This run uses the IHP SG13G2 PDK with a modified .lib file. The gates' delay, capacitance and power values were changed, so the results differ from those of the original IHP SG13G2. The other PDK files (.lef, .gds, wire RC) are unchanged.

[config.mk]
export PLATFORM = ihp-sg13g2
export DESIGN_NAME = uart_tx_arbiter
export DESIGN_NICKNAME = d
export VERILOG_FILES = /design/src/rtl/uart_tx_arbiter.sv
export SDC_FILE = /design/constraint.sdc
export NUM_CORES = 1
export LEC_CHECK = 0
export ABC_AREA = 1
export CAP_MARGIN = 20
export CELL_PAD_IN_SITES_DETAIL_PLACEMENT = 1
export CELL_PAD_IN_SITES_GLOBAL_PLACEMENT = 1
export CORE_ASPECT_RATIO = 1.2
export CORE_UTILIZATION = 42
export CTS_CLUSTER_DIAMETER = 150
export DETAILED_ROUTE_END_ITERATION = 16
export DONT_BUFFER_PORTS = 1
export GPL_ROUTABILITY_DRIVEN = 1
export LIB_FILES = /design/modified/sg13g2_stdcell_typ_1p20V_25C.lib
export MAX_ROUTING_LAYER = Metal4
export PLACE_DENSITY_LB_ADDON = 0.15
export SKIP_LAST_GASP = 1
export SLEW_MARGIN = 20
export SYNTH_ARGS = -nofsm -noshare
export SYNTH_HDL_FRONTEND = slang
export SYNTH_SLANG_ARGS = --single-unit
export TNS_END_PERCENT = 1
[constraint.sdc]
create_clock -name clk -period 1.75 [get_ports clk]
set_input_delay 0 -clock clk [delete_from_list [all_inputs] [get_ports clk]]
set_output_delay 0 -clock clk [all_outputs]
set_load 0.01 [all_outputs]
[src/rtl/uart_tx_arbiter.sv]
// Round-robin arbiter sharing one uart_tx between N byte producers.
// Define UART_ARB_FIXED_PRIO_EN for fixed lowest-index-wins priority.
module uart_tx_arbiter #(
    parameter int N       = 4,
    parameter int BUSY_TO = 15
) (
    input  logic           clk,
    input  logic           rst,
    input  logic [N-1:0]   req,
    input  logic [8*N-1:0] req_data,
    output logic [N-1:0]   ack,
    output logic           tx_start,
    output logic [7:0]     tx_data,
    input  logic           tx_busy,
    output logic [2:0]     grant_id,
    output logic           to_err
);

    localparam int IW = $clog2(N);
    localparam int CW = $clog2(BUSY_TO + 1);

    typedef enum logic [1:0] {
        IDLE,
        START,
        WAIT_HI,
        WAIT_LO
    } state_t;

    state_t          state_q;
    logic [CW-1:0]   cnt_q;
    logic [N-1:0]    ack_q;
    logic            tx_start_q;
    logic [7:0]      tx_data_q;
    logic [2:0]      grant_id_q;
    logic            to_err_q;

    logic [IW-1:0]   win_d;
    logic            hit_d;
    logic [7:0]      byte_w [N];

    for (genvar g = 0; g < N; g++) begin : g_byte
        assign byte_w[g] = req_data[8*g +: 8];
    end

    // Walk from the farthest candidate back to the nearest so the
    // highest-priority requester is the last assignment.
    always_comb begin
        win_d = '0;
        hit_d = 1'b0;
`ifdef UART_ARB_FIXED_PRIO_EN
        for (int i = N - 1; i >= 0; i--) begin
            if (req[i]) begin
                win_d = IW'(i);
                hit_d = 1'b1;
            end
        end
`else
        for (int k = N; k >= 1; k--) begin
            if (req[IW'((int'(grant_id_q) + k) % N)]) begin
                win_d = IW'((int'(grant_id_q) + k) % N);
                hit_d = 1'b1;
            end
        end
`endif
    end

    always_ff @(posedge clk or negedge rst) begin
        if (!rst) begin
            state_q    <= IDLE;
            cnt_q      <= '0;
            ack_q      <= '0;
            tx_start_q <= 1'b0;
            tx_data_q  <= 8'h00;
            grant_id_q <= 3'(N - 1);
            to_err_q   <= 1'b0;
        end else begin
            ack_q      <= '0;
            tx_start_q <= 1'b0;
            unique case (state_q)
                IDLE: begin
                    if (!tx_busy && hit_d) begin
                        ack_q      <= N'(1) << win_d;
                        tx_data_q  <= byte_w[win_d];
                        grant_id_q <= 3'(win_d);
                        state_q    <= START;
                    end
                end
                START: begin
                    tx_start_q <= 1'b1;
                    cnt_q      <= '0;
                    state_q    <= WAIT_HI;
                end
                WAIT_HI: begin
                    if (tx_busy) begin
                        state_q <= WAIT_LO;
                    end else if (cnt_q == CW'(BUSY_TO)) begin
                        // Transmitter never answered: drop the byte.
                        to_err_q <= 1'b1;
                        state_q  <= IDLE;
                    end else begin
                        cnt_q <= cnt_q + 1'b1;
                    end
                end
                WAIT_LO: begin
                    if (!tx_busy) begin
                        state_q <= IDLE;
                    end
                end
                default: state_q <= IDLE;
            endcase
        end
    end

    assign ack      = ack_q;
    assign tx_start = tx_start_q;
    assign tx_data  = tx_data_q;
    assign grant_id = grant_id_q;
    assign to_err   = to_err_q;

endmodule

[ihp-sg13g2_excerpts/config.mk]
# From ihp-sg13g2/config.mk (excerpt)
# The design's config.mk overrides what is set with ?=.
export DONT_USE_CELLS += \
sg13g2_lgcp_1 \
sg13g2_sighold \
sg13g2_slgcp_1 \
sg13g2_dfrbp_2
export IO_PLACER_V ?= Metal2
export IO_PLACER_H ?= Metal3
export CORE_MARGIN ?= 17.5
export PLACE_DENSITY ?= 0.65
export MIN_ROUTING_LAYER    ?= Metal2
export MAX_ROUTING_LAYER    ?= Metal5
[ihp-sg13g2_excerpts/tech.lef]
# From ihp-sg13g2/lef/sg13g2_tech.lef (excerpt)
LAYER Metal1
  TYPE ROUTING ;
  DIRECTION HORIZONTAL ;
  PITCH 0.42 ;
  WIDTH 0.16 ;
END Metal1
LAYER Metal2
  TYPE ROUTING ;
  DIRECTION VERTICAL ;
  PITCH 0.48 ;
  WIDTH 0.20 ;
END Metal2
LAYER Metal3
  TYPE ROUTING ;
  DIRECTION HORIZONTAL ;
  PITCH 0.42 ;
  WIDTH 0.20 ;
END Metal3
LAYER Metal4
  TYPE ROUTING ;
  DIRECTION VERTICAL ;
  PITCH 0.48 ;
  WIDTH 0.20 ;
END Metal4
LAYER Metal5
  TYPE ROUTING ;
  DIRECTION HORIZONTAL ;
  PITCH 0.42 ;
  WIDTH 0.20 ;
END Metal5
# From ihp-sg13g2/lef/sg13g2_stdcell.lef (excerpt)
SITE CoreSite
  CLASS CORE ;
  SIZE 0.48 BY 3.78 ;
END CoreSite
[ihp-sg13g2_excerpts/setRC.tcl]
# From ihp-sg13g2/setRC.tcl (excerpt)
# Resistance in kohm and capacitance in pF, per um of wire. Final timing uses extracted values instead.
set_layer_rc -layer Metal2 -resistance 2.53519E-03 -capacitance 1.69121E-04
set_layer_rc -layer Metal3 -resistance 1.54329E-03 -capacitance 1.82832E-04
set_layer_rc -layer Metal4 -resistance 6.31424E-04 -capacitance 1.66454E-04
set_layer_rc -layer Metal5 -resistance 6.84051E-04 -capacitance 8.57431E-05
set_wire_rc -signal -resistance 2.07259E-03 -capacitance 1.73072E-04
set_wire_rc -clock -resistance 2.48603E-03 -capacitance 1.44812E-04
[ihp-sg13g2_excerpts/modified/cells.lib]
/* modified .lib (not the original values) */
/* Excerpt of the modified library that the flow read. It holds, for a selection of cell families,
   the type with the most instances after synthesis of the first run. Some cells of the worst setup
   path after synthesis of the first run are included. Some of that path's arcs have their delay
   table, with only the index points near the path's slews and loads. The other tables are samples,
   cut to their first index points. Everything else is left out. */
/* /design/modified/sg13g2_stdcell_typ_1p20V_25C.lib (modified) */
library (sg13g2_stdcell_typ_1p20V_25C) {
  delay_model : table_lookup;
  capacitive_load_unit (1,pf);
  leakage_power_unit : "1pW";
  time_unit : "1ns";
  voltage_unit : "1V";
  nom_voltage : 1.2;
  power_lut_template (POWER_7x7ds1) {
    variable_1 : input_transition_time;
    variable_2 : total_output_net_capacitance;
  }
  lu_table_template (TIMING_DELAY_7x7ds1) {
    variable_1 : input_net_transition;
    variable_2 : total_output_net_capacitance;
  }
  power_lut_template (passive_POWER_7x1ds1) {
    variable_1 : input_transition_time;
  }
  cell (sg13g2_a21oi_1) {
    area : 9.072;
    cell_leakage_power : 153.399;
    pin (Y) {
      direction : "output";
      function : "!((A1*A2)+B1)";
      max_capacitance : 0.3;
      timing () {
        related_pin : "A1";
        timing_sense : negative_unate;
        timing_type : combinational;
        cell_fall (TIMING_DELAY_7x7ds1) {
          index_1 ("0.174, 0.3294");
          index_2 ("0.001, 0.0234");
          values ( \
            "0.103371, 0.253751", \
            "0.133429, 0.323385" \
          );
        }
      }
    }
    pin (A1) {
      direction : "input";
      capacitance : 0.00434004;
    }
    pin (A2) {
      direction : "input";
      capacitance : 0.00439127;
    }
    pin (B1) {
      direction : "input";
      capacitance : 0.00414474;
    }
  }
  cell (sg13g2_buf_16) {
    area : 45.36;
    cell_leakage_power : 1897.98;
    pin (X) {
      direction : "output";
      function : "A";
      max_capacitance : 4.8;
      timing () {
        related_pin : "A";
        timing_sense : positive_unate;
        timing_type : combinational;
        cell_fall (TIMING_DELAY_7x7ds1) {
          index_1 ("0.0186, 0.0966");
          index_2 ("0.001, 0.3744");
          values ( \
            "0.0807973, 0.165837", \
            "0.128201, 0.214897" \
          );
        }
      }
    }
    pin (A) {
      direction : "input";
      capacitance : 0.0167089;
    }
  }
  cell (sg13g2_dfrbpq_1) {
    area : 48.9888;
    cell_leakage_power : 908.718;
    pin (Q) {
      direction : "output";
      function : "IQ";
      max_capacitance : 0.3;
      timing () {
        related_pin : "CLK";
        timing_sense : non_unate;
        timing_type : rising_edge;
        cell_fall (TIMING_DELAY_7x7ds1) {
          index_1 ("0.0186, 0.0966");
          index_2 ("0.001, 0.0234, 0.039");
          values ( \
            "0.143485, 0.19448, 0.22667", \
            "0.178461, 0.229573, 0.261891" \
          );
        }
      }
    }
    pin (CLK) {
      direction : "input";
      capacitance : 0.00382216;
      internal_power () {
        rise_power (passive_POWER_7x1ds1) {
          index_1 ("0.0186, 0.0966, 0.174");
          values ( \
            "0.00607574, 0.00586328, 0.00587779" \
          );
        }
      }
    }
    pin (D) {
      direction : "input";
      capacitance : 0.00195908;
    }
    pin (RESET_B) {
      direction : "input";
      capacitance : 0.00701959;
    }
    ff (IQ,IQN) {
      clear : "RESET_B'";
      clocked_on : "CLK";
      next_state : "D";
    }
  }
  cell (sg13g2_inv_1) {
    area : 5.4432;
    cell_leakage_power : 52.2927;
    pin (Y) {
      direction : "output";
      function : "!(A)";
      max_capacitance : 0.3;
      timing () {
        related_pin : "A";
        timing_sense : negative_unate;
        timing_type : combinational;
        cell_rise (TIMING_DELAY_7x7ds1) {
          index_1 ("0.0186, 0.0966");
          index_2 ("0.001, 0.0234");
          values ( \
            "0.0224155, 0.0925376", \
            "0.0434184, 0.138843" \
          );
        }
      }
    }
    pin (A) {
      direction : "input";
      capacitance : 0.00381371;
    }
  }
  cell (sg13g2_mux2_1) {
    area : 18.144;
    cell_leakage_power : 406.459;
    pin (X) {
      direction : "output";
      function : "(!S*A0)+(S*A1)";
      max_capacitance : 0.3;
      timing () {
        related_pin : "A0";
        timing_sense : positive_unate;
        timing_type : combinational;
        cell_rise (TIMING_DELAY_7x7ds1) {
          index_1 ("0.0186, 0.0966");
          index_2 ("0.001, 0.0234, 0.039");
          values ( \
            "0.0715415, 0.135491, 0.175688", \
            "0.103701, 0.167952, 0.208236" \
          );
        }
      }
      internal_power () {
        related_pin : "S";
        rise_power (POWER_7x7ds1) {
          index_1 ("0.0186, 0.0966");
          index_2 ("0.001, 0.0234, 0.039");
          values ( \
            "0.0056276, 0.00586357, 0.00588062", \
            "0.00557097, 0.00579497, 0.00583118" \
          );
        }
      }
    }
    pin (A0) {
      direction : "input";
      capacitance : 0.0035313;
    }
    pin (A1) {
      direction : "input";
      capacitance : 0.00366345;
    }
    pin (S) {
      direction : "input";
      capacitance : 0.00641389;
    }
  }
  cell (sg13g2_nand2_1) {
    area : 7.2576;
    cell_leakage_power : 90.9951;
    pin (Y) {
      direction : "output";
      function : "!(A*B)";
      max_capacitance : 0.3;
    }
    pin (A) {
      direction : "input";
      capacitance : 0.00297251;
    }
    pin (B) {
      direction : "input";
      capacitance : 0.00306746;
    }
  }
  cell (sg13g2_nand2_2) {
    area : 10.8864;
    pin (Y) {
      direction : "output";
      function : "!(A*B)";
      max_capacitance : 0.6;
      timing () {
        related_pin : "A";
        timing_sense : negative_unate;
        timing_type : combinational;
        cell_rise (TIMING_DELAY_7x7ds1) {
          index_1 ("0.0966, 0.174");
          index_2 ("0.001, 0.0468");
          values ( \
            "0.0611859, 0.203083", \
            "0.0752404, 0.255852" \
          );
        }
        cell_fall (TIMING_DELAY_7x7ds1) {
          index_1 ("0.0186, 0.0966");
          index_2 ("0.001, 0.0468, 0.078");
          values ( \
            "0.0435816, 0.201725, 0.306126", \
            "0.0764028, 0.266719, 0.37239" \
          );
        }
      }
    }
    pin (A) {
      direction : "input";
      capacitance : 0.00575937;
    }
    pin (B) {
      direction : "input";
      capacitance : 0.00588452;
    }
  }
  cell (sg13g2_nor2_2) {
    area : 10.8864;
    pin (Y) {
      direction : "output";
      function : "!(A+B)";
      max_capacitance : 0.3;
      timing () {
        related_pin : "B";
        timing_sense : negative_unate;
        timing_type : combinational;
        cell_fall (TIMING_DELAY_7x7ds1) {
          index_1 ("0.174, 0.3294, 0.6408");
          index_2 ("0.001, 0.0234");
          values ( \
            "0.0699578, 0.162524", \
            "0.0872323, 0.21651", \
            "0.109108, 0.291671" \
          );
        }
      }
    }
    pin (A) {
      direction : "input";
      capacitance : 0.00800858;
    }
    pin (B) {
      direction : "input";
      capacitance : 0.00773396;
    }
  }
  cell (sg13g2_nor2b_1) {
    area : 9.072;
    cell_leakage_power : 158.915;
    pin (Y) {
      direction : "output";
      function : "!(A+!B_N)";
      max_capacitance : 0.3;
      internal_power () {
        related_pin : "B_N";
        rise_power (POWER_7x7ds1) {
          index_1 ("0.0186, 0.0966");
          index_2 ("0.001, 0.0234, 0.039");
          values ( \
            "0.00331804, 0.00344523, 0.00343615", \
            "0.00324227, 0.00340508, 0.00347632" \
          );
        }
      }
    }
    pin (A) {
      direction : "input";
      capacitance : 0.0040344;
    }
    pin (B_N) {
      direction : "input";
      capacitance : 0.00312698;
    }
  }
  cell (sg13g2_o21ai_1) {
    area : 9.072;
    cell_leakage_power : 189.96;
    pin (Y) {
      direction : "output";
      function : "!((A1+A2)*B1)";
      max_capacitance : 0.3;
      timing () {
        related_pin : "A1";
        timing_sense : negative_unate;
        timing_type : combinational;
        cell_rise (TIMING_DELAY_7x7ds1) {
          index_1 ("0.0186, 0.0966");
          index_2 ("0.001, 0.0234");
          values ( \
            "0.0802098, 0.268352", \
            "0.114418, 0.307238" \
          );
        }
      }
    }
    pin (A1) {
      direction : "input";
      capacitance : 0.00397843;
    }
    pin (A2) {
      direction : "input";
      capacitance : 0.00394191;
    }
    pin (B1) {
      direction : "input";
      capacitance : 0.00378736;
    }
  }
  cell (sg13g2_tielo) {
    area : 7.2576;
    cell_leakage_power : 98.9201;
    pin (L_LO) {
      direction : "output";
      function : "0";
    }
  }
  cell (sg13g2_xnor2_1) {
    area : 14.5152;
    cell_leakage_power : 253.197;
    pin (Y) {
      direction : "output";
      function : "!(A^B)";
      max_capacitance : 0.3;
      timing () {
        related_pin : "A";
        timing_sense : non_unate;
        timing_type : combinational;
        cell_rise (TIMING_DELAY_7x7ds1) {
          index_1 ("0.0186, 0.0966");
          index_2 ("0.001, 0.0234, 0.039");
          values ( \
            "0.0750666, 0.257253, 0.381359", \
            "0.113074, 0.301645, 0.426253" \
          );
        }
      }
    }
    pin (A) {
      direction : "input";
      capacitance : 0.00663371;
    }
    pin (B) {
      direction : "input";
      capacitance : 0.00600421;
    }
  }
}
Results with the modified .lib:
# Word-level counts from Yosys, hierarchy flattened
# Index checks and enable logic that the tools add are counted.
# totals
register_bits	22
inputBits	39
wordCells	71
out_inout_bits	17
# classes
reduce_logical	8
add_sub_neg	5
mux	34
n_lt_le_gt_ge	5
n_bitwise	2
shifts	1
eq_ne	9
# op_table
cell	n
binary-select mux 8 bit (select 2 bit)	1
less-than comparator 2 x 4 -> 1 bit (second input constant)	4
two-way mux 2 bit	8
two-way mux 4 bit	4
two-way mux 8 bit	2
two-way mux 1 bit	13
AND reduction 3 bit	3
binary-select mux 1 bit (select 2 bit)	4
inequality test 2 bit (second input constant)	4
one-hot mux 2 bit (4 select lines)	1
one-hot mux 4 bit (2 select lines)	1
adder 2 x 1 -> 2 bit (second input constant)	2
adder 2 bit (second input constant)	2
adder 4 x 1 -> 4 bit (second input constant)	1
== test 2 bit (second input constant)	2
== test 4 bit (second input constant)	1
left shift 1 x 2 -> 4 bit (first input constant)	1
>= comparator 3 bit (second input constant)	1
inequality test 3 bit (second input constant)	1
NOT 2 -> 3 bit	1
== test 2 x 1 -> 1 bit (second input constant)	1
logical NOT 2 bit	1
AND reduction 2 bit	1
nonzero test 2 bit	1
other kinds (3)	3

# Longest topological paths before layout
# Gate-level depths: netlist of the first run.
# logic_depth
word_depth	12
mapped_depth	11
mapped_depth_nobuf	10

# Worst setup path before layout of the first run
# Ideal clock, no wire load.
# synth_path
kind	register -> register
start	register grant_id_q[0], in the netlist grant_id[0]
end	register tx_data_q[0], in the netlist tx_data[0]
path_stages_with_launch	10
required_ps	1632
period_less_slack_ps	1636
t_arrival_ps	1518
path_buffers	2
setup_ps	118
slack_ps	114
path_cell_list	dfrbpq_1 -> buf_16 -> buf_16 -> o21ai_1 -> nor2_2 -> nand2_2 -> nand2_2 -> a21oi_2 -> a21oi_1 -> nand2_1
# synth_between
elab_chain_len	12
word_cells_on_any_way	30
cone_classes	add/sub: 4; mux: 23; bitwise: 1; reduce/logical: 2
# synth_rtl
item	line_no	source
start: declaration	34	logic [2:0] grant_id_q;
start signal: assignment	74	grant_id_q <= 3'(N - 1);
start signal: assignment	84	grant_id_q <= 3'(win_d);
adder 2 x 1 -> 2 bit	59, 60	
binary-select mux 1 bit (select 2 bit)	59	if (req[IW'((int'(grant_id_q) + k) % N)]) begin
two-way mux 1 bit (not written as such) (2 in series)	59	
two-way mux 2 bit (4 in series)	59	
NOT 2 -> 3 bit (not written as such)	83	tx_data_q <= byte_w[win_d];
binary-select mux 8 bit (select 2 bit)	83	
two-way mux 8 bit (not written as such) (2 in series)	83	
end signal: assignment	83	
end: declaration	33	logic [7:0] tx_data_q;
# Parallel ways exist; a longest one is shown, timed or not. The select of a mux whose other input is x is not followed.
# A chain may end at the register's enable or synchronous reset.

# Worst setup path in the final report of the first run
# layout_path
start	register grant_id_q[0], in the netlist grant_id[0]
end	register tx_data_q[5], in the netlist tx_data[5]
# Same word-level chain as after synthesis.

# Use of the excerpt's cells after synthesis of the first run
# synth_cells_by_type
lib_cell	n	area_um2
nor2b_1	25	226.8
nand2_1	25	181.4
dfrbpq_1	22	1077.8
o21ai_1	18	163.3
a21oi_1	17	154.2
inv_1	17	92.5
mux2_1	12	217.7
buf_16	2	90.7
nand2_2	2	21.8
nor2_2	2	21.8
xnor2_1	1	14.5
tielo	1	7.3
types not in the excerpt (10)	29	275.8
all cells	173	2545.6

# Worst setup path after synthesis of the first run, arc by arc
# Ideal clock, no wire load.
# synth_launch
kind	register -> register
launch_clock_arrival_ns	0.0000
# synth_path_arcs
lib_cell	arc	edges	in_slew_ns	load_pF	cell_delay_ns
dfrbpq_1	CLK->Q	rise->fall	0.0000	0.0164	0.1702
buf_16	A->X	fall->fall	0.0546	0.0414	0.1120
buf_16	A->X	fall->fall	0.0318	0.0353	0.0967
o21ai_1	A1->Y	fall->rise	0.0295	0.0158	0.2093
nor2_2	B->Y	rise->fall	0.2267	0.0134	0.1342
nand2_2	A->Y	fall->rise	0.1101	0.0100	0.0929
nand2_2	A->Y	rise->fall	0.0744	0.0344	0.1990
a21oi_2	B1->Y	fall->rise	0.1964	0.0447	0.2940
a21oi_1	A1->Y	rise->fall	0.2681	0.0029	0.1366
nand2_1	A->Y	fall->rise	0.0942	0.0020	0.0732
# synth_path_end
t_arrival_ns	1.5182
required_ns	1.6320
slack_ns	0.1138

Results with the modified .lib:
==> results.md, run 1 <==
- Status: complete, but fails checks
- Failing checks: setup timing
- CTS tree: built
- Largest delay contributor family on the critical path: compound AO/OA/AOI/OAI gates
- Critical path class: reg2reg
- Library cells used by synthesis: 22
- Leakage: 283 nW
- Worst setup EP type: register
- CP bufs+invs: 4
- Clk slew on worst S/H paths: 0.06 ns
- Cell mode on critical path: buf_1
- Ant. Diodes: 0
- Hold Crit Class: in2reg
- Port bufs: 0
- Die width: 106 um
- Finished Layout Cells: 217
- Nets@finish: 256
- Crit path DAT: just under 2 ns
- Crit-path max FO: 6
- Largest net degree at the start of global routing: 23
- CTS Buf Count: 5
- Final routed DRC violation total: 0
- Post-synthesis xor/xnor area fraction: 0.00570
- DR vias/cell: between 5 and 6
- Vias in the first global route: roughly 1300
- # Taps: 0
- Hold Fails Final Rpt: 0
- FF+latch count, synth: 22
- Dpl hpwl: 4.53 mm
- Root cell of the clock tree: buf_4
- Final setup viols: 12
- Pwr Density: roughly 650 nW/um2
- Skew final: 0.00584 ns
- Rows: 22
- Worst Slack Setup Final: -0.0820 ns
- MaxCap Viol Count: 0
- DR WL/cell: between 20 and 30 um
- I/O pin cnt: 56
- Core Box Area: 5870 um2
- Clock sink count: 22
- Period minus WS final: around 1.8 ns
- Detailed Routing Iterations Pass 1: 4
- Syn Area/Cell: 14.7 um2
- Tightest Pin Transition: 0.394 ns
- Final Max Slew Viols: 0
- Post-synthesis cell count: 173
- Initial antenna violation count: 0
- Crit path largest cell delay: 0.31 ns
- CP Data Required Time: approximately 1.9 ns
- Worst vdd ir: 0.0144 V
- Area grow syn2layout: 22.1%
- DRT iter0 DRCs: 76
- Routed wire length: 6.27 mm
- Routability congestion estimate: 0.764
- Commonest cells after routing, fill and taps aside: nor2b_1, dfrbpq_1, buf_1
- Starting density of the core: 0.434
- Highest-delay cell along the critical path: o21ai_1
- Ys Warns: 1
- Simple-gate share of the synthesized area: 0.234
- Post-route cell area: between 3000 and 4000 um2
- Fin crit share: 1.05
- Global-route wire length before repair: roughly 9.1 mm
- Crit start category: register
- Commonest non-fill, non-tap cell in the layout: nor2b_1
- Worst rel slew slack: 0.843
- Post-synthesis compound-gate area fraction: 0.141
- Placed cell count: 183
- Share of layout cells above drive strength 1: 0.230
- GRT Residual Overflow: 0
- Via count: 1300
- Max-fanout violation count: 0
- Worst skew pair latency: ~0.26 ns
- Die H: 120 um
- Mux cell area share after synthesis: 0.101
- Max Fclk: around 550 MHz
- RSZ-0062 raised after global routing: yes
- Syn Std Cell Area: 2550 um2
- Post-route ant nets: 0
- Synthesized Nets: ~210
- Placed cell area: 2630 um2
- CTS HTree Levels: 2
- All-Layer GR Usage: 0.0931
- Die area: 12800 um2
- CP Cell Sequence: buf_1 -> o21ai_1 -> buf_1 -> inv_1 -> mux2_1 -> a21oi_2 -> nand2_2 -> a21oi_2 -> buf_1 -> a21oi_1 -> nand2_1
- CTS max path bufs: 2
- Largest family of logic cells by synthesized area: simple AND/OR/NAND/NOR gates
- Seq/Total Area, Yosys: 0.423
[final cells by class]
type                       instances  area [um2]
fill                             409        2760
timing repair buffer              42         515
clock buffer                       5        72.6
inverter                          20         120
multi-input combinational        125        1300
sequential                        22        1080
clock inverter                     2        10.9
tie                                1        7.26
[synthesized netlist by cell type]
cell / n / area share
a21o_1: 1 / 0.0050
a21oi_1: 17 / 0.061
a21oi_2: 2 / 0.011
buf_1: 2 / 0.0057
buf_16: 2 / 0.036
buf_4: 1 / 0.0057
dfrbpq_1: 22 / 0.42
inv_1: 17 / 0.036
inv_2: 3 / 0.0086
mux2_1: 12 / 0.086
mux2_2: 2 / 0.016
nand2_1: 25 / 0.071
nand2_2: 2 / 0.0086
nand3_1: 1 / 0.0036
nand4_1: 2 / 0.0086
nor2_1: 13 / 0.037
nor2_2: 2 / 0.0086
nor2b_1: 25 / 0.089
nor3_1: 2 / 0.0071
o21ai_1: 18 / 0.064
tielo: 1 / 0.0029
xnor2_1: 1 / 0.0057
[kinds of logic after synthesis]
logic type                after synthesis
and+or+nand+nor                        72
AOI/OAI and AO/OA                      38
buffers and inverters                  25
DFF                                    22
muxes                                  14
xor gates and xnor gates                1
other                                   1
[stage by stage]
stage	power, mW	util	hold slack, ns	setup WS, ns	setup TNS (ns)
after floorplan	1.32	-	0.0902	0.114	0
after global placement	1.55	0.447	0.103	-0.0338	-0.115
after detailed placement	1.60	0.447	0.102	-0.118	-1.03
after CTS	1.88	0.497	0.000426	-0.0232	-0.110
after global routing	2.19	0.530	0.00263	-0.201	-2.35
final	2.02	0.530	0.00470	-0.0820	-0.785
[layer usage]
metal,track usage,routed length (um)
Metal2,0.182,3550
Metal5,-,0
Metal4,0,133
Metal3,0.0962,2580
[path summary, 6_finish.rpt]
kind / to / cells after the start / slack, ns / startpoint
max reg2reg: tx_data[5] / 11 / -0.08 / grant_id[0]
min: tx_data[0] / 3 / 0.005 / req_data[8]
min reg2reg: to_err / 1 / 0.33 / to_err
max: tx_data[5] / 11 / -0.08 / grant_id[0]
min in group asynchronous: tx_data[2] / 2 / 0.71 / rst
max in group asynchronous: tx_start / 3 / 0.60 / rst
[registers in the layout, summed over array words and instances, names as in the netlist]
name	cells
tx_start	1
cnt_q	4
to_err	1
ack	4
tx_data	8
grant_id	2
state_q	2
[worst reg2reg max path: stages (launching register included)]
cell and delay (ns):
dfrbpq_2 0.22, buf_1 0.11, o21ai_1 0.31, buf_1 0.19
inv_1 0.05, mux2_1 0.13, a21oi_2 0.12, nand2_2 0.12
a21oi_2 0.16, buf_1 0.14, a21oi_1 0.09, nand2_1 0.08
[what timing repair did]
action,CTS,global route
pin swaps,6,12
hold endpoints to repair,28,0
endpoints found under the setup margin,13,15
setup buffers,5,11
resized for setup,8,19
hold buffers,8,0
[power breakdown]
| part | internal [mW] | switching [mW] |
|---|---|---|
| sequential | 0.518 | 0.132 |
| clock | 0.0726 | 0.137 |
| combinational | 0.432 | 0.725 |
| total | 1.02 | 0.994 |
(Power assumes the default switching activity.)
==> run 2: changes to the inputs <==
CELL_PAD_IN_SITES_DETAIL_PLACEMENT = not set   (was 1)
CELL_PAD_IN_SITES_GLOBAL_PLACEMENT = not set   (was 1)
CORE_UTILIZATION = 50   (was 42)
Results with the modified .lib:
==> run 2 against run 1 <==
  * The flow now finishes without violations
  * Sequential power fell by 1%
  * Combinational power fell by 10%
  * Clock-buffer cell count did not move
  * Utilization rose by 9.3 points
==> results.md, run 2 (synthesis gave the netlist of run 1 again) <==
- Leakage: 224 nW
- Clock sink count: 22
- Port bufs: 0
- MaxCap Viol Count: 0
- CTS HTree Levels: 2
- Commonest non-fill, non-tap cell in the layout: nor2b_1
- Status: complete, no violations
- GRT Residual Overflow: 0
- Final Util: 0.622
- Dpl ws: -0.109 ns
- Area grow syn2layout: 19.7%
- Critical path class: reg2reg
- FF/Latch Area: 1080 um2
- Global-route wire length before repair: 7.93 mm
- Max reg flops: 8
- Pwr Density: roughly 620 nW/um2
- Rows: 20
- Worst rel slew slack: 0.844
- Tightest Pin Transition: around 0.39 ns
- Starting density of the core: 0.520
- Dpl hpwl: 3.98 mm
- Final routed DRC violation total: 0
- Multi-input combinational cell area: 1270 um2
- Die width: between 100 and 150 um
- CTS tree: built
- Final Max Slew Viols: 0
- Max Fclk: around 580 MHz
- Placed cell area: between 2000 and 3000 um2
- Vias in the first global route: 1235
- Post-route ant nets: 0
- Core Box Area: approximately 4900 um2
- RSZ-0062 raised after global routing: yes
- Worst Slack Setup Final: roughly 0.011 ns
- Hold Slack: approximately 0.00035 ns
- Final setup viols: 0
- Fillers: 253
- CTS Buf Count: 5
- All-Layer GR Usage: 0.0906
- DRT iter0 DRCs: 87
- Routed wire length: 5.20 mm
- Clk slew on worst S/H paths: 0.07 ns
- Period minus WS final: 1.74 ns
- Routability congestion estimate: 0.731
- DR WL/cell: 24.3 um
- Worst setup EP type: register
- Hold Fails Final Rpt: 0
- # Taps: 0
- Via count: 1203
- Initial antenna violation count: 0
- Max-fanout violation count: 0
- DR vias/cell: around 5.6
- Crit start category: register
- Commonest cells after routing, fill and taps aside: nor2b_1, dfrbpq_1, inv_1
- I/O pin cnt: 56
- Die H: 113 um
- Worst vdd ir: 0.00729 V
- Largest net degree at the start of global routing: 23
- Crit-path max FO: 7
- Detailed Routing Iterations Pass 1: 4
- Die area: 11300 um2
- CTS max path bufs: 2
- Fin crit share: 0.994
- Skew final: 0.00787 ns
- Worst skew pair latency: 0.26 ns
- Root cell of the clock tree: buf_4
- Crit path DAT: 1.89 ns
- CP Data Required Time: between 1.5 and 2 ns
- Nets@finish: 253
- Share of layout cells above drive strength 1: 0.192
- Post-route cell area: 3050 um2
- Hold Crit Class: in2reg
- Ant. Diodes: 0
[run 2: worst paths after layout]
kind | startpoint | to | slack [ns] | cells past startpoint
max in group asynchronous | rst | tx_data[7] | 0.76 | 3
min in group asynchronous | rst | state_q[1] | 0.51 | 2
hold / removal | req_data[19] | tx_data[3] | 0.0004 | 3
hold reg to reg | to_err | to_err | 0.33 | 1
setup / recovery | grant_id[0] | tx_data[0] | 0.01 | 10
setup reg to reg | grant_id[0] | tx_data[0] | 0.01 | 10
[run 2: critical path, stage by stage, from the launching register on]
cell and delay (ns):
dfrbpq_2 0.21, buf_8 0.11, o21ai_1 0.27, nand2_2 0.18
a21oi_1 0.11, nor2_1 0.07, buf_2 0.17, buf_2 0.17
mux2_1 0.13, a21oi_1 0.10, nand2_1 0.09
[run 2: area by class of cell]
class	instances	share of cell area
clock buffers	5	0.0238
clock inverters	2	0.00357
repair buffers	39	0.159
flip-flops and latches	22	0.355
multi-input cells	125	0.417
tie cells	1	0.00238
inverters	20	0.0399
[run 2: what timing repair did]
action | 4_1_cts | 5_1_grt
resized for setup | 10 | 12
setup endpoints to repair | 13 | 15
endpoints found under the hold margin | 28 | 0
pin swaps | 9 | 9
hold buffers | 9 | 0
setup buffers | 9 | 4
[run 2: power breakdown]
group	total, mW	internal [mW]	switching (mW)
registers	0.643	0.518	0.125
logic	1.04	0.393	0.649
clock network	0.207	0.0726	0.135
[run 2: per-layer routing]
layer	vias to the layer above	global-route usage	wire length (um)
Metal5	-	-	0
Metal4	0	0	156
Metal3	22	0.0915	2070
Metal2	520	0.180	2970
Metal1	661	-	-
[run 2: through the flow]
stage               cells  total power [mW]  setup TNS (ns)
floorplan             173              1.32               0
global placement      181              1.49               0
detailed placement    181              1.53          -0.759
CTS                   206              1.82               0
global route          214              2.06           -1.58
finish                214              1.89               0
==> run 3: changes to the inputs <==
ABC_AREA = not set   (was 1)
CORE_ASPECT_RATIO = not set   (was 1.2)
Results with the modified .lib:
==> run 3 against run 2 <==
  * Global-route usage is 0.77 points higher
  * Combinational power is 55% lower
  * Routed wire length is 6.1% lower
  * Worst setup slack better by 0.29 ns
  * Via count is 23% lower
  * Design area is 11% lower
  * Largest cell class is now registers
  * Maximum frequency is 20% higher
  * First-iteration DRC count is 20% lower
  * Area after synthesis is 17% lower
  * Sequential power is 2% lower
  * Cell count is 32% lower
==> results.md, run 3 <==
- DRT iter0 DRCs: 70
- Max reg flops: 8
- HP Start: req[0]
- Dpl hpwl: 3.11 mm
- Port bufs: 0
- Hold Slack: roughly 0.08 ns
- Ys Warns: 1
- Commonest cells after routing, fill and taps aside: dlygate4sd3_1, dfrbpq_1, nor2_1, buf_1
- Worst skew pair latency: 0.28 ns
- Worst flop-to-flop path endpoint: tx_data[4]
- Reg2Reg Launch Point: grant_id[0]
- Clock power share: 0.130
- Post-synthesis compound-gate area fraction: 0.0709
- Period minus WS final: 1.45 ns
- Largest delay contributor family on the critical path: simple AND/OR/NAND/NOR gates
- Crit path largest cell delay: between 0.3 and 0.4 ns
- Synth area leaders: dfrbpq_1, mux4_1, mux2_1
- Hold Path Sink: ack[2]
- CTS Buf Count: 5
- Worst vdd ir: between 0.004 and 0.005 V
- Skew final: ~0.018 ns
- Seq/Total Area, Yosys: 0.508
- Highest-delay cell along the critical path: buf_1
- # Taps: 0
- Placed cell count: 101
- DR WL/cell: 33.7 um
- Clk slew on worst S/H paths: between 0.1 and 0.15 ns
- Rows: 16
- Post-synthesis cell count: 99
- Clock sink count: 22
- Ys flop type: dfrbpq_1
- Detailed Routing Iterations Pass 1: 4
- Via count: 926
- Critical path class: reg2reg
- Max Fclk: 689 MHz
- Finished Layout Cells: between 100 and 150
- Core Box Area: 3920 um2
- Syn Std Cell Area: roughly 2100 um2
- Crit start category: register
- GRT Residual Overflow: 0
- I/O pin cnt: 56
- Top-area cell type share of the netlist area: 0.508
- Hold Crit Class: in2reg
- Final setup viols: 0
- Psw: between 0.5 and 0.6 mW
- Total power: 1.27 mW
- Global-route wire length before repair: roughly 7 mm
- Metal3 wire length: 1.96 mm
- Final Max Slew Viols: 0
- DR WL Metal4: approximately 200 um
- MaxCap Viol Count: 0
- Tightest Pin Transition: 0.395 ns
- Leakage: 162 nW
- Routability congestion estimate: 0.720
- Synthesized Nets: 138
- Pint: 0.760 mW
- Syn Area/Cell: 21.4 um2
- Post-synthesis xor/xnor area fraction: 0
- Logic pwr share: 0.371
- CTS tree: built
- Post-route ant nets: 0
- CTS HTree Levels: 2
- Library cells used by synthesis: 26
- Final routed DRC violation total: 0
- Post-route cell area: ~2700 um2
- Worst setup EP type: register
- All-Layer GR Usage: 0.0983
- Initial antenna violation count: 0
- RSZ-0062 raised after global routing: no
- Most common cell in the netlist: dfrbpq_1
- Worst rel slew slack: 0.842
- Sequential share of power: 0.499
- Nets@finish: between 150 and 200
- Worst Reg2Reg Path Length in Cells: 6
- Mux cell area share after synthesis: 0.212
- Starting density of the core: 0.542
- Ant. Diodes: 0
- CP Data Required Time: 1.92 ns
- Leading area contributor after synthesis: dfrbpq_1
- DR vias/cell: 6.39
- Hold Fails Final Rpt: 0
- Final Util: 0.693
- CTS max path bufs: 2
- Setup TNS Final: 0 ns
- CP Cell Sequence: nand2_1 -> a21oi_1 -> nor3_2 -> buf_1 -> mux4_1 -> mux2_1
- Die width: approximately 100 um
- Share of layout cells above drive strength 1: 0.0690
- Placed cell area: about 2100 um2
- Fin crit share: 0.829
- Die H: approximately 100 um
- Crit-path max FO: 7
- Pwr Density: ~470 nW/um2
- Top post-synthesis cells by count: dfrbpq_1, nor2_1, a21oi_1, mux2_1, mux4_1
- Simple-gate share of the synthesized area: 0.147
- R2r setup slk: 0.30 ns
- Wl on Metal2: 2.72 mm
- Max-fanout violation count: 0
- Largest family of logic cells by synthesized area: multiplexers
- Hold depth: 2
- Status: complete, no violations
- CP bufs+invs: 1
- Crit path DAT: 1.62 ns
- Die area: 10000 um2
- Root cell of the clock tree: buf_2
- Worst Slack Setup Final: between 0.2 and 0.3 ns
- Sw Ratio: 0.401
- Dpl ws: 0.330 ns
- Routed wire length: 4.88 mm
- Resized cells post-CTS: 0
- FF+latch count, synth: 22
- Area grow syn2layout: 27.9%
- Largest net degree at the start of global routing: 23
- Vias in the first global route: between 900 and 1000
- Commonest non-fill, non-tap cell in the layout: dlygate4sd3_1
## run 3: cell types whose count changed in the layout (fill, tap and decap cells not counted), sizes merged, moves of 2 or more
cell / change
nor4: +2
o21ai: -14
dlygate4sd3: +25
nor2b: -23
nor3: +4
nor2: -4
mux4: +8
a21oi: -10
buf: -20
nand2: -23
mux2: -6
inv: -14
nand2b: +3
## run 3: logic make-up after synthesis
logic type,Yosys count
flip-flops,22
buffers and inverters,11
AND/OR/NAND/NOR,34
other,1
multiplexers,16
AO/OA/AOI/OAI,15
## run 3: power groups by stage
stage               Combinational [mW]  Sequential (mW)  Clock, mW
floorplan                        0.411            0.600          0
global route                     0.518            0.652      0.191
CTS                              0.463            0.638      0.168
global placement                 0.412            0.643          0
detailed placement               0.422            0.647          0
finish                           0.471            0.632      0.165
## run 3: worst max path at each step
stage | start | cells past startpoint | end
4_1_cts | grant_id[0] | 6 | tx_data[4]
2_1_floorplan | grant_id[0] | 6 | tx_data[2]
3_3_place_gp | grant_id[0] | 6 | tx_data[7]
3_5_place_dp | grant_id[0] | 6 | tx_data[7]
5_1_grt | grant_id[0] | 6 | tx_data[4]
6_report | grant_id[0] | 6 | tx_data[4]
## run 3: routing by layer
| layer | share of wire | global-route usage |
|---|---|---|
| Metal5 | 0 | - |
| Metal3 | 0.40 | 0.0927 |
| Metal4 | 0.041 | 0.00249 |
| Metal2 | 0.56 | 0.202 |
## run 3: final cells by class
cell class	count	area (um2)
Inverter	6	32.7
Clock buffer	5	45.4
Sequential cell	22	1080
Tie cell	1	7.26
Fill cell	164	1200
Multi-Input combinational cell	65	913
Clock inverter	2	10.9
Timing Repair Buffer	44	628
## run 3: what timing repair did
| action | CTS | global route |
|---|---|---|
| hold buffers | 34 | 0 |
| endpoints found under the hold margin | 33 | 0 |
| setup buffers | 0 | 0 |
| setup endpoints to repair | 0 | 0 |
